**src/rtl/alu_ctrl_if.sv**
```systemverilog
// Decoder-to-execute handshake bundle for the ALU control unit.
// The slave side is the ALU control block; the master side drives decode ops and consumes selects.
interface alu_ctrl_if #(
    parameter int OP_W    = 3,
    parameter int FUNCT_W = 4,
    parameter int SEL_W   = 4,
    parameter int ERR_W   = 8
);
    logic               in_valid;
    logic               in_ready;
    logic [OP_W-1:0]    alu_op;
    logic [FUNCT_W-1:0] funct;
    logic               flush;
    logic               out_valid;
    logic               out_ready;
    logic [SEL_W-1:0]   alu_sel;
    logic               multi_cycle;
    logic               illegal;
    logic               busy;
    logic [ERR_W-1:0]   err_count;

    modport master (
        output in_valid, alu_op, funct, flush, out_ready,
        input  in_ready, out_valid, alu_sel, multi_cycle, illegal, busy, err_count
    );

    modport slave (
        input  in_valid, alu_op, funct, flush, out_ready,
        output in_ready, out_valid, alu_sel, multi_cycle, illegal, busy, err_count
    );
endinterface

```
**src/rtl/alu_ctrl_pipe.sv**
```systemverilog
// Registered ALU control unit: decodes alu_op/funct into an ALU select, holds it in a
// one-entry valid/ready stage, stalls intake while a MUL runs and counts illegal encodings.
module alu_ctrl_pipe #(
    parameter int OP_W       = 3,
    parameter int FUNCT_W    = 4,
    parameter int SEL_W      = 4,
    parameter int MUL_CYCLES = 4,
    parameter int ERR_W      = 8
) (
    input logic       clk,
    input logic       rst,
    alu_ctrl_if.slave bus
);
    localparam int CNT_W = $clog2(MUL_CYCLES);

    typedef enum logic [1:0] {
        IDLE    = 2'b00,
        HOLD    = 2'b01,
        MC_WAIT = 2'b10
    } state_t;

    state_t             state_q, state_d;
    logic [SEL_W-1:0]   alu_sel_q, alu_sel_d;
    logic               multi_cycle_q, multi_cycle_d;
    logic               illegal_q, illegal_d;
    logic               out_valid_q, out_valid_d;
    logic               busy_q, busy_d;
    logic [CNT_W-1:0]   cnt_q, cnt_d;
    logic [ERR_W-1:0]   err_count_q, err_count_d;
    logic               in_ready_s, accept_s;
    logic               op_hi_bad_s, fn_hi_bad_s, hi_bad_s;
    logic [5:0]         dec_s;

    // Result packed as {illegal, multi_cycle, sel[3:0]}; any nonzero upper field bit forces illegal.
    function automatic logic [5:0] decode_op(input logic [2:0] op, input logic [3:0] fn,
                                             input logic hi_bad);
        logic [5:0] r;
        r = {2'b00, 4'b0000};
        case (op)
            3'b000: r = {2'b00, 4'b0000};
            3'b001: r = {2'b00, 4'b0001};
            3'b010: begin
                case (fn)
                    4'b0000, 4'b0001, 4'b0010, 4'b0011,
                    4'b0100, 4'b0101, 4'b0110, 4'b0111,
                    4'b1001: r = {2'b00, fn};
                    4'b1000: r = {2'b01, 4'b1000};
                    default: r = {2'b10, 4'b1111};
                endcase
            end
            3'b011: r = {2'b00, 4'b0010};
            3'b100: r = {2'b00, 4'b0011};
            3'b101: r = {2'b00, 4'b1001};
            3'b110: r = {2'b00, 4'b1010};
            default: r = {2'b10, 4'b1111};
        endcase
        return hi_bad ? {2'b10, 4'b1111} : r;
    endfunction

    generate
        if (OP_W > 3) begin : g_op_hi
            assign op_hi_bad_s = |bus.alu_op[OP_W-1:3];
        end else begin : g_op_nohi
            assign op_hi_bad_s = 1'b0;
        end
        if (FUNCT_W > 4) begin : g_fn_hi
            assign fn_hi_bad_s = |bus.funct[FUNCT_W-1:4];
        end else begin : g_fn_nohi
            assign fn_hi_bad_s = 1'b0;
        end
    endgenerate

    // Decode of the offered op; funct upper bits only matter for R-type.
    always_comb begin
        hi_bad_s = op_hi_bad_s | (fn_hi_bad_s & (bus.alu_op[2:0] == 3'b010));
        dec_s    = decode_op(bus.alu_op[2:0], bus.funct[3:0], hi_bad_s);
    end

    // Next-state, intake handshake and held-op update.
    always_comb begin
        state_d       = state_q;
        alu_sel_d     = alu_sel_q;
        multi_cycle_d = multi_cycle_q;
        illegal_d     = illegal_q;
        cnt_d         = cnt_q;
        err_count_d   = err_count_q;
        in_ready_s    = 1'b0;

        case (state_q)
            IDLE: begin
                in_ready_s = ~bus.flush;
            end
            HOLD: begin
                // flush wins over out_ready, so a flushed MUL never launches
                if (bus.flush) begin
                    state_d = IDLE;
                end else if (bus.out_ready) begin
                    if (multi_cycle_q) begin
                        state_d = MC_WAIT;
                        cnt_d   = CNT_W'(MUL_CYCLES - 1);
                    end else begin
                        state_d    = IDLE;
                        in_ready_s = 1'b1;
                    end
                end else begin
                    state_d = HOLD;
                end
            end
            MC_WAIT: begin
                cnt_d = cnt_q - CNT_W'(1);
                if (cnt_q == CNT_W'(1)) begin
                    state_d = IDLE;
                end else begin
                    state_d = MC_WAIT;
                end
            end
            default: begin
                state_d = IDLE;
            end
        endcase

        accept_s = bus.in_valid & in_ready_s;
        if (accept_s) begin
            state_d       = HOLD;
            alu_sel_d     = dec_s[5] ? {SEL_W{1'b1}} : SEL_W'(dec_s[3:0]);
            multi_cycle_d = dec_s[4];
            illegal_d     = dec_s[5];
            if (dec_s[5] && (err_count_q != {ERR_W{1'b1}})) begin
                err_count_d = err_count_q + ERR_W'(1);
            end else begin
                err_count_d = err_count_q;
            end
        end else begin
            alu_sel_d = alu_sel_d;
        end

        out_valid_d = (state_d == HOLD);
        busy_d      = (state_d == MC_WAIT);
    end

    // State and output registers.
    always_ff @(posedge clk) begin
        if (rst) begin
            state_q       <= IDLE;
            alu_sel_q     <= {SEL_W{1'b0}};
            multi_cycle_q <= 1'b0;
            illegal_q     <= 1'b0;
            out_valid_q   <= 1'b0;
            busy_q        <= 1'b0;
            cnt_q         <= {CNT_W{1'b0}};
            err_count_q   <= {ERR_W{1'b0}};
        end else begin
            state_q       <= state_d;
            alu_sel_q     <= alu_sel_d;
            multi_cycle_q <= multi_cycle_d;
            illegal_q     <= illegal_d;
            out_valid_q   <= out_valid_d;
            busy_q        <= busy_d;
            cnt_q         <= cnt_d;
            err_count_q   <= err_count_d;
        end
    end

    assign bus.in_ready    = in_ready_s;
    assign bus.out_valid   = out_valid_q;
    assign bus.alu_sel     = alu_sel_q;
    assign bus.multi_cycle = multi_cycle_q;
    assign bus.illegal     = illegal_q;
    assign bus.busy        = busy_q;
    assign bus.err_count   = err_count_q;
endmodule
```
**src/flat_wrapper.sv**
```systemverilog
// flat-port wrapper written by rule: the top's interface ports become plain ports
module alu_ctrl_pipe_flat 
#(
    parameter int OP_W       = 3,
    parameter int FUNCT_W    = 4,
    parameter int SEL_W      = 4,
    parameter int MUL_CYCLES = 4,
    parameter int ERR_W      = 8
)
  (clk, rst, bus_in_valid, bus_alu_op, bus_funct, bus_flush, bus_out_ready, bus_in_ready, bus_out_valid, bus_alu_sel, bus_multi_cycle, bus_illegal, bus_busy, bus_err_count);
  alu_ctrl_if #(.OP_W(OP_W), .FUNCT_W(FUNCT_W), .SEL_W(SEL_W), .ERR_W(ERR_W)) bus_i ();
  input logic clk;
  input logic rst;
  input wire logic [$bits(bus_i.in_valid)-1:0] bus_in_valid;
  input wire logic [$bits(bus_i.alu_op)-1:0] bus_alu_op;
  input wire logic [$bits(bus_i.funct)-1:0] bus_funct;
  input wire logic [$bits(bus_i.flush)-1:0] bus_flush;
  input wire logic [$bits(bus_i.out_ready)-1:0] bus_out_ready;
  output wire logic [$bits(bus_i.in_ready)-1:0] bus_in_ready;
  output wire logic [$bits(bus_i.out_valid)-1:0] bus_out_valid;
  output wire logic [$bits(bus_i.alu_sel)-1:0] bus_alu_sel;
  output wire logic [$bits(bus_i.multi_cycle)-1:0] bus_multi_cycle;
  output wire logic [$bits(bus_i.illegal)-1:0] bus_illegal;
  output wire logic [$bits(bus_i.busy)-1:0] bus_busy;
  output wire logic [$bits(bus_i.err_count)-1:0] bus_err_count;
  assign bus_i.in_valid = bus_in_valid;
  assign bus_i.alu_op = bus_alu_op;
  assign bus_i.funct = bus_funct;
  assign bus_i.flush = bus_flush;
  assign bus_i.out_ready = bus_out_ready;
  assign bus_in_ready = bus_i.in_ready;
  assign bus_out_valid = bus_i.out_valid;
  assign bus_alu_sel = bus_i.alu_sel;
  assign bus_multi_cycle = bus_i.multi_cycle;
  assign bus_illegal = bus_i.illegal;
  assign bus_busy = bus_i.busy;
  assign bus_err_count = bus_i.err_count;
  alu_ctrl_pipe #(.OP_W(OP_W), .FUNCT_W(FUNCT_W), .SEL_W(SEL_W), .MUL_CYCLES(MUL_CYCLES), .ERR_W(ERR_W)) u_core (.clk(clk), .rst(rst), .bus(bus_i));
endmodule
```
**config.mk**
```make
export PLATFORM = ihp-sg13g2
export DESIGN_NAME = alu_ctrl_pipe_flat
export DESIGN_NICKNAME = d
export VERILOG_FILES = /design/src/rtl/alu_ctrl_if.sv /design/src/rtl/alu_ctrl_pipe.sv /design/src/flat_wrapper.sv
export SDC_FILE = /design/constraint.sdc
export NUM_CORES = 1
export LEC_CHECK = 0
export BUFFER_PORTS_ARGS = -buffer_cell sg13g2_buf_2
export CAP_MARGIN = 30
export CORE_MARGIN = 20
export CORE_UTILIZATION = 35
export CTS_CLUSTER_SIZE = 4
export DETAILED_ROUTE_END_ITERATION = 12
export PLACE_DENSITY_LB_ADDON = 0.1
export SYNTH_ARGS = -nofsm -noshare
export SYNTH_HDL_FRONTEND = slang
export SYNTH_SLANG_ARGS = --single-unit
```
**constraint.sdc**
```tcl
create_clock -name clk -period 1.3 [get_ports clk]
set_input_delay 0.065 -clock clk [delete_from_list [all_inputs] [get_ports clk]]
set_output_delay 0.065 -clock clk [all_outputs]
set_load 0.02 [all_outputs]
```
== After elaboration in Yosys (flattened, before gate mapping) ==
Cells that the tools add are included.
Operators by class
  add/sub/neg operators: 2
  eq/ne operators: 24
  mux-type cells: 17
  bitwise gates (word level): 2
  reduce and logical (&&, ||, !) cells: 8
Operators by type and width (count)
  $pmux 6 s7: 1
  $eq 4x3->1 const B: 4
  $mux 2: 8
  $pmux 6 s2: 1
  $eq 3x3->1 const B: 3
  $reduce_or 9->1: 1
  $add 8x1->8 const B: 1
  $eq 4x2->1 const B: 2
  $eq 4x4->1 const B: 2
  $ne 8x8->1 const B: 1
  $eq 2x1->1 const B: 3
  $eq 3x2->1 const B: 2
  $pmux 2 s3: 1
  $eq 2x2->1 const B: 2
  $eq 4x1->1 const B: 1
  $logic_not 4->1: 1
  $mux 4: 1
  $ne 2x2->1 const B: 2
  $pmux 2 s2: 1
  $reduce_and 4->1: 1
  $eq 3x1->1 const B: 1
  $logic_not 3->1: 1
  $mux 1: 3
  $logic_not 2->1: 1
  8 further kinds: 8
Storage, ports and cells
  flip-flop bits (word level): 20
  bits of input ports: 12
  output and inout bits: 17

== Logic depth before layout (Yosys ltp) ==
Gate-level depths: netlist (run 1).
  word-level depth: 7
  mapped depth: 6
  gate-level depth less buffers: 5

== Least setup slack after synthesis (run 1) ==
Ideal clock, no wire load.
  path type: flip-flop to flip-flop
  start: reg u_core.multi_cycle_q (netlist: u_core.bus.multi_cycle)
  end: reg u_core.err_count_q[6] (netlist: u_core.bus.err_count[6])
  setup time: 0.138 ns
  arrival: 0.988 ns
  required time: 1.162 ns
  slack: 0.174 ns
  stages on the path, launching flop included: 7
  path buffers: 1
  cell sequence: dfrbpq_1 nand2b_1 a21oi_2 and4_1 buf_8 nand3_1 a221oi_1
Between the ends
  word-level cells in the longest chain between the ends: 6
RTL lines
  from (decl): line alu_ctrl_pipe.sv:24  | logic multi_cycle_q, multi_cycle_d;
  from (signal assigned): line alu_ctrl_pipe.sv:155  | multi_cycle_q <= multi_cycle_d;
  $mux 1: line alu_ctrl_pipe.sv:98  | if (multi_cycle_q) begin
  $mux 1: line alu_ctrl_pipe.sv:97  | end else if (bus.out_ready) begin
  $mux 1: line alu_ctrl_pipe.sv:95  | if (bus.flush) begin
  $pmux 1 s2: line alu_ctrl_pipe.sv:89  | case (state_q)
  via bus_in_ready: line flat_wrapper.sv:19  | output wire logic [$bits(bus_i.in_ready)-1:0] bus_in_ready;
  $and 1x1->1: line alu_ctrl_pipe.sv:122  | accept_s = bus.in_valid & in_ready_s;
  $reduce_and 2->1 (no line)
  to (signal assigned): line alu_ctrl_pipe.sv:151  | err_count_q <= {ERR_W{1'b0}};
  to (signal assigned): line alu_ctrl_pipe.sv:160  | err_count_q <= err_count_d;
  to (decl): line alu_ctrl_pipe.sv:29  | logic [ERR_W-1:0] err_count_q, err_count_d;
The timed path passes the listed nets, and every way through them passes these cells.
A chain may end at the register's enable or synchronous reset.

== Worst setup path after layout (run 1) ==
  start: reg u_core.err_count_q[1] (netlist: u_core.bus.err_count[1])
  end: reg u_core.err_count_q[0] (netlist: u_core.bus.err_count[0])
Between the ends
  word-level cells in the longest chain between the ends: 3
RTL lines
  $ne 8x8->1: line alu_ctrl_pipe.sv:128  | if (dec_s[5] && (err_count_q != {ERR_W{1'b1}})) begin
  $logic_and 1x1->1: line alu_ctrl_pipe.sv:128
  $reduce_and 2->1 (no line)
Every way passes these cells.

==> out/qor.txt, run 1 <==
Worst-path fanout max - 8
Largest net degree at the start of global routing - 9
CP max-delay cell - dfrbpq_1
Synth warn - 1
DR vias - 974
Finished Core Util - 0.465
I/O Pins - 29
N_diodes - 0
Pre-CTS setup slack - 0.111 ns
Layout Area Growth over Synthesis - 24.6%
CTS tree - done
RR Startpoint - u_core.bus.err_count[1]
Metal4 Routed Length - 71 um
CP dominant cell by count - nand4_1
Initial core utilization - 0.373
Synthesized area - 1830 um^2
Htree depth - 2
Buf/Inv on CP - 2
Multi-input logic area - 811 um^2
Worst-case clock buffer depth - 2
Drt total wl - 3790 um
Residual DRC - 0
Hold WS - 0.0558 ns
Critical path destination - u_core.bus.err_count[0]
Setup violators final - 0
Antenna violations before repair - 0
Final period util - 0.889
Max cap viols - 0
Max-fanout violation count - 0
GRT Residual Overflow - 0
Sequential area share after synthesis - 0.482
Static Leak - 171 nW
Fmax - 0.865 GHz
Clock latency on the worst-skew pair - 0.19 ns
Fill cells - 311
Final setup skew - 0.00639 ns
Critical R2R Capture - u_core.bus.err_count[0]
Most common cell after layout, fill and taps aside - buf_2
Final hold viol count - 0
Reg clk slew, reported paths - 0.04 ns
Top cells by area, synth - dfrbpq_1 48%, a21oi_1 6.9%, o21ai_1 6.9%
Post-synthesis cell count - 122
Final WS setup - 0.145 ns
Full die area - 12600 um^2
IO Port Bufs - 28
Drt pass-1 iters - 4
Power Total - 1.13 mW
WP data required - 1.37 ns
Reg-to-reg slack, setup - 0.14 ns
CP peak stage delay - 0.23 ns
Avg Cell Area, Syn - 15.0 um^2
Maximum vdd ir drop - 7.95 mV
Fin nets - 186
Clock tree sinks - 18
HP Class - primary input to flop
Logic depth of the worst setup path including buffers - 7
Kind of critical path - flop to flop
Reg2Reg Depth - 7
Worst Setup SP - u_core.bus.err_count[1]
Clock Tree Root - buf_4
Share of cells above drive strength 1 - 0.201
RSZ-0062 raised after global routing - false
Die width - 112 um
GRT Util Overall - 0.0450
Vias/cell - 5.60
CP top delay family - simple AND/OR/NAND/NOR gates
#FFs+latches synth - 18
Die H - 112 um
Leading area contributor after synthesis - dfrbpq_1
Worst-margin pin slew - 0.232 ns
Starting DRT DRC Count - 27
WL/cell - 21.8 um
Synth top area share - 0.482
Metal3 wire length - 1740 um
Num rows - 18
Vias in the first global route - 1000
CTS Buf Count - 5
Worst path arrival time - 1.23 ns
Type of origin of the critical path - flop
Netlist cell types - 24
Most frequent cells in the layout - 28 x buf_2, 18 x dfrbpq_1, 18 x tiehi
Post-route ant nets - 0
Register area - 882 um^2
Relative slew slack - 0.908
Core box area - 4900 um^2
GPL Wtd Cong - 0.541
Worst Setup End Kind - flop
Worst path cell trace - and4_1, nand4_1, nand4_1, buf_4, buf_1, xnor2_1, nor2_1
Max Slew Vio Count - 0
Pwr dens - 495 nW/um^2
First-pass GRT wire length - 6130 um
Final min period - 1.16 ns
TAP cells - 0
HPWL after detailed placement - 3050 um
Metal2 wire length - 1980 um
Status - finished clean
Fin Setup TNS - 0 ns
stage by stage:
step	instance area, um^2	std cells
after floorplan	1950	139
after global placement	2180	166
after detailed placement	2180	166
after CTS	2260	173
after global routing	2280	174
final	2280	174
layer usage:
| layer | share of wire | global-route usage | up-vias |
|---|---|---|---|
| Metal1 | - | - | 528 |
| Metal2 | 0.52 | 0.109 | 430 |
| Metal3 | 0.46 | 0.0753 | 16 |
| Metal4 | 0.019 | 0 | 0 |
| Metal5 | 0 | 0 | - |
Yosys cell counts:
cell / instances
a21oi_1: 14
a21oi_2: 1
a221oi_1: 4
and2_1: 3
and3_1: 1
and4_1: 4
buf_1: 2
buf_2: 1
buf_8: 1
dfrbpq_1: 18
inv_1: 15
nand2_1: 11
nand2b_1: 2
nand3_1: 5
nand3b_1: 1
nand4_1: 6
nor2_1: 9
nor3_1: 2
nor4_1: 1
o21ai_1: 14
or2_1: 2
or3_1: 3
tiehi: 1
xnor2_1: 1
layout make-up:
class / instances / area share
inverter: 15 / 0.0358
clock inverter: 2 / 0.00478
clock buffer: 5 / 0.0318
timing repair buffer: 32 / 0.127
sequential: 18 / 0.387
multi-input combinational: 84 / 0.356
tie: 18 / 0.0573
flip-flops by register name, summed over array words and instances (netlist names):
| name | cells |
|---|---|
| u_core.bus.alu_sel | 4 |
| u_core.bus.busy | 1 |
| u_core.bus.err_count | 8 |
| u_core.bus.illegal | 1 |
| u_core.bus.multi_cycle | 1 |
| u_core.cnt_q | 2 |
| u_core.state_q | 1 |
repair_timing:
action / CTS / global route
setup endpoints to repair: 0 / 5
resized for setup: 0 / 0
hold buffers: 0 / 0
setup buffers: 0 / 2
worst min-delay path by stage:
stage	startpoint	to	cells past startpoint
finish	rst	u_core.bus.alu_sel[3]	2
global route	rst	u_core.bus.alu_sel[3]	2
CTS	rst	u_core.bus.alu_sel[3]	2
detailed placement	rst	u_core.bus.err_count[1]	2
global placement	rst	u_core.bus.alu_sel[2]	2
floorplan	bus_alu_op[1]	u_core.bus.alu_sel[0]	2
logic make-up after synthesis:
logic type                synth area share
other                              0.00397
buffers and inverters               0.0704
and+or+nand+nor                      0.257
AOI/OAI and AO/OA                    0.179
DFF                                  0.482
xor gates and xnor gates           0.00794
power by group:
| part | switching [mW] | internal [mW] |
|---|---|---|
| Clock | 0.138 | 0.146 |
| Sequential | 0.00457 | 0.759 |
| Combinational | 0.0512 | 0.0286 |
Note: power is estimated with default switching activity, not from simulation.
==> run 2: changes to the inputs <==
ABC_AREA = 1   (was default)
PLACE_DENSITY_LB_ADDON = 0.12   (was 0.1)
==> out/qor.txt, run 2 <==
Final min period - 1.10 ns (-0.0599 ns)
Starting DRT DRC Count - 39 (+44%)
First-pass GRT wire length - 5850 um (-4.7%)
Reg2Reg Depth - 7 (unchanged)
Clock latency on the worst-skew pair - 0.19 ns (about the same)
Vias in the first global route - 986 (-1.4%)
Leading area contributor after synthesis - dfrbpq_1
Fmax - 0.913 GHz (+5.5%)
Initial core utilization - 0.375 (+0.00148)
DR vias - 991 (+1.7%)
Antenna violations before repair - 0 (unchanged)
Final hold viol count - 0 (unchanged)
Most frequent cells in the layout - 28 x buf_2, 22 x nand2_1, 18 x a21oi_1, 18 x dfrbpq_1, 18 x tiehi
Worst path arrival time - 1.16 ns (-0.07 ns)
Worst Setup End Kind - flop
Max Slew Vio Count - 0 (unchanged)
Hold-fix buffers, CTS - 0 (unchanged)
Synth cell count leaders - 22 x nand2_1, 18 x a21oi_1, 18 x dfrbpq_1
Drt total wl - 3580 um (-5.5%)
HPWL after detailed placement - 2890 um (-5.1%)
CP dominant cell by count - nor2_1
Buf/Inv on CP - 0 (-2)
Worst-path fanout max - 4 (-4)
Post-synthesis cell count - 134 (+9.8%)
Avg Cell Area, Syn - 13.7 um^2 (-8.6%)
GPL Wtd Cong - 0.534 (-1.3%)
WP data required - 1.37 ns (about the same)
Fin Setup TNS - 0 ns (unchanged)
Num rows - 18 (unchanged)
Static Leak - 166 nW (-2.9%)
Synth top area share - 0.480 (-0.00191)
Kind of critical path - flop to flop
Critical R2R Capture - u_core.bus.err_count[2]
Worst-case clock buffer depth - 2 (unchanged)
CP top delay family - simple AND/OR/NAND/NOR gates
Relative slew slack - 0.920 (+0.0127)
Max-fanout violation count - 0 (unchanged)
Status - finished clean
Post-route ant nets - 0 (unchanged)
Vias/cell - 5.19 (-7.3%)
Final setup skew - 0.00340 ns (-0.00298 ns)
Setup violators final - 0 (unchanged)
Worst Setup SP - u_core.bus.busy
GRT Residual Overflow - 0 (unchanged)
Htree depth - 2 (unchanged)
Final WS setup - 0.204 ns (+0.0599 ns)
Finished Core Util - 0.477 (+0.0119)
Synth warn - 1 (unchanged)
WL/cell - 18.8 um (-14%)
Die H - 112 um (+0.13%)
Layout Area Growth over Synthesis - 27.3%
Clock Tree Root - buf_4
Synthesized area - 1840 um^2 (+0.40%)
Metal2 wire length - 1810 um (-8.4%)
Logic depth of the worst setup path including buffers - 7 (unchanged)
Type of origin of the critical path - flop
RR Startpoint - u_core.bus.busy
Share of cells above drive strength 1 - 0.199 (-0.00220)
Pwr dens - 486 nW/um^2 (-1.7%)
Hold WS - 0.0543 ns (-0.00146 ns)
Clock tree sinks - 18 (unchanged)
Critical path destination - u_core.bus.err_count[2]
Metal3 wire length - 1690 um (-2.8%)
Netlist cell types - 19 (-21%)
Final period util - 0.843 (-0.0461)
Reg-to-reg slack, setup - 0.20 ns (+0.06 ns)
Metal4 Routed Length - 78 um (+9.9%)
IO Port Bufs - 28 (unchanged)
Largest net degree at the start of global routing - 9 (unchanged)
CP peak stage delay - 0.23 ns (about the same)
CTS Buf Count - 5 (unchanged)
Worst path cell trace - nor2_2, nand3_1, nor2b_1, nand3_1, nor2_1, nor2_1, nor2_1
Main synth FF type - dfrbpq_1
Worst-margin pin slew - 0.200 ns (-0.0319 ns)
Maximum vdd ir drop - 2.42 mV (-70%)
I/O Pins - 29 (unchanged)
Pre-CTS setup slack - 0.134 ns (+0.0232 ns)
HP Class - primary input to flop
Top cells by area, synth - dfrbpq_1 48%, a21oi_1 8.9%, nand2_1 8.7%
Full die area - 12600 um^2 (+0.26%)
Reg clk slew, reported paths - 0.04 ns (about the same)
#FFs+latches synth - 18 (unchanged)
CP max-delay cell - nand3_1
TAP cells - 0 (unchanged)
Sequential area share after synthesis - 0.480 (-0.00191)
Die width - 112 um (+0.13%)
Fin nets - 203 (+9.1%)
RSZ-0062 raised after global routing - false
Residual DRC - 0 (unchanged)
Max reg flops - 8 (unchanged)
N_diodes - 0 (unchanged)
Drt pass-1 iters - 4 (unchanged)
GRT Util Overall - 0.0432 (-0.00176)
Count leader, synth - nand2_1
Core box area - 4900 um^2 (unchanged)
Max cap viols - 0 (unchanged)
CTS tree - done
Most common cell after layout, fill and taps aside - buf_2
[run 2: cell count changes in the layout (fill, tap and decap cells not counted), sizes merged, moves of 3 or more]
| cell | delta |
|---|---|
| nand2 | +12 |
| and2 | -3 |
| and4 | -4 |
| o21ai | -4 |
| nand3 | +3 |
| nor2b | +5 |
| or3 | -3 |
| nor2 | +10 |
| a221oi | -4 |
| a21oi | +3 |
| buf | +3 |
| nand2b | +4 |
[run 2: where the power goes]
part	internal (mW)	total [mW]	switching, mW
combinational	0.0353	0.0946	0.0593
sequential	0.767	0.774	0.00688
clock	0.146	0.268	0.123
total	0.948	1.14	0.189
[run 2: worst min-delay path by stage]
stage,start,end,slack (ns),cells past startpoint
detailed placement,rst,u_core.bus.illegal,0.26,2
global placement,rst,u_core.bus.illegal,0.26,2
CTS,rst,u_core.state_q[0],0.06,2
global route,rst,u_core.state_q[0],0.07,2
floorplan,rst,u_core.bus.busy,0.12,1
finish,rst,u_core.state_q[0],0.05,2
[run 2: kinds of logic after synthesis]
| family | count (synthesis) | share of synthesized area |
|---|---|---|
| AND/OR/NAND/NOR | 71 | 0.326 |
| AO/OA/AOI/OAI | 28 | 0.138 |
| flip-flops | 18 | 0.480 |
| buffers and inverters | 16 | 0.0514 |
| other | 1 | 0.00395 |
[run 2: worst reg2reg max path, stage delays in order (launching register included)]
cell and delay [ns]:
dfrbpq_1 0.19, nor2_2 0.10, nand3_1 0.11, nor2b_1 0.15, nand3_1 0.23, nor2_1 0.10, nor2_1 0.05, nor2_1 0.05
[run 2: per-layer routing]
layer / vias to the layer above / track usage / part of all wire
Metal1: 549 / - / -
Metal2: 425 / 0.105 / 0.51
Metal3: 17 / 0.0721 / 0.47
Metal4: 0 / 0 / 0.022
Metal5: - / 0 / 0
[run 2: repair_timing]
| item | CTS | global route |
|---|---|---|
| hold endpoints to repair | 0 | 0 |
| setup endpoints to repair | 0 | 3 |
| resized for setup | 0 | 0 |
| setup buffers | 0 | 3 |
[run 2: layout make-up]
class | count | area [um^2]
fill | 316 | 2560
clock buffer | 5 | 72.6
clock inverter | 2 | 10.9
sequential | 18 | 882
timing repair buffer | 35 | 312
tie | 18 | 131
inverter | 14 | 76.2
multi-input combinational | 99 | 853
[run 2: through the flow]
stage          power [mW]  std cells  instance area (um^2)
2_1_floorplan       0.836        151                  1960
3_3_place_gp        0.876        181                  2220
3_5_place_dp        0.878        181                  2220
4_1_cts              1.15        188                  2310
5_1_grt              1.19        191                  2340
6_report             1.14        191                  2340
==> run 3: changes to the inputs <==
clock period = 1.1 ns   (was 1.3 ns; I/O delays follow)
==> out/qor.txt, run 3 (synthesis results as in run 2) <==
GRT Residual Overflow - 0 (unchanged)
Reg clk slew, reported paths - 0.04 ns (about the same)
IO Port Bufs - 28 (unchanged)
Final period util - 0.925 (+0.0825)
Relative slew slack - 0.932 (+0.0119)
Num rows - 18 (unchanged)
Internal Pwr Total - 1.12 mW (+18%)
Power Total - 1.36 mW (+19%)
Hold-fix buffers, CTS - 0 (unchanged)
Largest net degree at the start of global routing - 9 (unchanged)
Sw Share - 0.172 (+0.00590)
Area after DPL - 2240 um^2 (+0.73%)
Static Leak - 162 nW (-2.5%)
Share of cells above drive strength 1 - 0.212 (+0.0135)
HP Class - primary input to flop
Final setup skew - 0.00431 ns (+0.000907 ns)
Most frequent cells in the layout - 28 x buf_2, 22 x nand2_1, 18 x a21oi_1, 18 x tiehi, 17 x dfrbpq_1
Fin nets - 205 (+0.99%)
Die width - 112 um (unchanged)
Type of origin of the critical path - flop
Worst-path fanout max - 4 (unchanged)
Max cap viols - 0 (unchanged)
CTS tree - done
Residual DRC - 0 (unchanged)
Max-fanout violation count - 0 (unchanged)
Vias in the first global route - 989 (+0.30%)
Pwr dens - 574 nW/um^2 (+18%)
Seq pwr share - 0.675 (-0.006)
HPWL after detailed placement - 2990 um (+3.5%)
Initial core utilization - 0.375 (unchanged)
Worst-case clock buffer depth - 2 (unchanged)
Final WS setup - 0.0822 ns (-0.122 ns)
Htree depth - 2 (unchanged)
Clock latency on the worst-skew pair - 0.19 ns (about the same)
Core box area - 4900 um^2 (unchanged)
Setup violators final - 0 (unchanged)
GRT Util Overall - 0.0436 (+0.000332)
Antenna violations before repair - 0 (unchanged)
Design area - 2360 um^2 (+1.0%)
Full die area - 12600 um^2 (unchanged)
Clock Tree Root - buf_4
Worst Setup End Kind - flop
Kind of critical path - flop to flop
Max Slew Vio Count - 0 (unchanged)
Pre-CTS setup slack - 0.0251 ns (-0.109 ns)
Hold WS - 0.0487 ns (-0.00559 ns)
Layout Area Growth over Synthesis - 28.6%
TAP cells - 0 (unchanged)
Clock tree sinks - 18 (unchanged)
Worst path arrival time - 1.08 ns (-0.08 ns)
Fill cells - 322 (+1.9%)
Starting DRT DRC Count - 46 (+18%)
CTS Buf Count - 5 (unchanged)
Max reg flops - 8 (unchanged)
DR vias - 993 (+0.20%)
Most common cell after layout, fill and taps aside - buf_2
WL/cell - 19.0 um (+1.4%)
Maximum vdd ir drop - 3.93 mV (+62%)
Die H - 112 um (unchanged)
Final hold viol count - 0 (unchanged)
Final min period - 1.02 ns (-0.0778 ns)
Status - finished clean
WP data required - 1.16 ns (-0.21 ns)
Fin Setup TNS - 0 ns (unchanged)
P_sw - 0.233 mW (+24%)
First-pass GRT wire length - 5890 um (+0.74%)
Fmax - 0.983 GHz (+7.6%)
Post-route ant nets - 0 (unchanged)
Drt total wl - 3670 um (+2.4%)
Comb power frac - 0.085 (+0.002)
N_diodes - 0 (unchanged)
Vias/cell - 5.15 (-0.84%)
Drt pass-1 iters - 4 (unchanged)
I/O Pins - 29 (unchanged)
Clk pwr share - 0.240 (+0.004)
GPL Wtd Cong - 0.518 (-2.9%)
Worst-margin pin slew - 0.170 ns (-0.0299 ns)
run 3: worst paths after layout:
path                                start                       to  slack (ns)  depth (start not counted)
setup / recovery          u_core.bus.busy  u_core.bus.err_count[1]        0.08                          7
hold / removal                        rst        u_core.state_q[0]        0.05                          2
setup reg to reg          u_core.bus.busy  u_core.bus.err_count[1]        0.08                          7
hold reg to reg   u_core.bus.err_count[5]  u_core.bus.err_count[5]        0.30                          2
run 3: area by class of cell:
class,count,area [um^2],share of cell area
Inverter,14,76.2,0.0323
Clock buffer,5,72.6,0.0307
Tie cell,18,131,0.0553
Timing Repair Buffer,37,327,0.138
Multi-Input combinational cell,99,860,0.364
Sequential cell,18,884,0.374
Clock inverter,2,10.9,0.00461
run 3: through the flow:
step | util | instances
after floorplan | - | 151
after global placement | 0.457 | 183
after detailed placement | 0.457 | 183
after CTS | 0.474 | 190
after global routing | 0.482 | 193
final | 0.482 | 193
run 3: power groups by stage:
stage | Combinational (mW) | Clock (mW) | Sequential (mW)
floorplan | 0.0552 | 0 | 0.933
global placement | 0.112 | 0 | 0.925
detailed placement | 0.113 | 0 | 0.924
CTS | 0.114 | 0.344 | 0.914
global route | 0.131 | 0.364 | 0.915
finish | 0.116 | 0.326 | 0.915
run 3: routing by layer:
metal   wire (um)  GRT usage
Metal4         31          0
Metal2       2010      0.108
Metal5          0          0
Metal3       1630     0.0710
run 3: timing repair:
item                                    4_1_cts  5_1_grt
gates resized for setup                       0        4
setup buffers                                 0        3
endpoints found under the setup margin        0       12
run 3: critical path: stages (launching register included):
cell	delay (ns)
dfrbpq_1	0.20
nor2_2	0.10
nand3_1	0.12
nor2b_2	0.11
nand3_1	0.17
nand2b_1	0.08
nand2_1	0.05
nor2_1	0.06
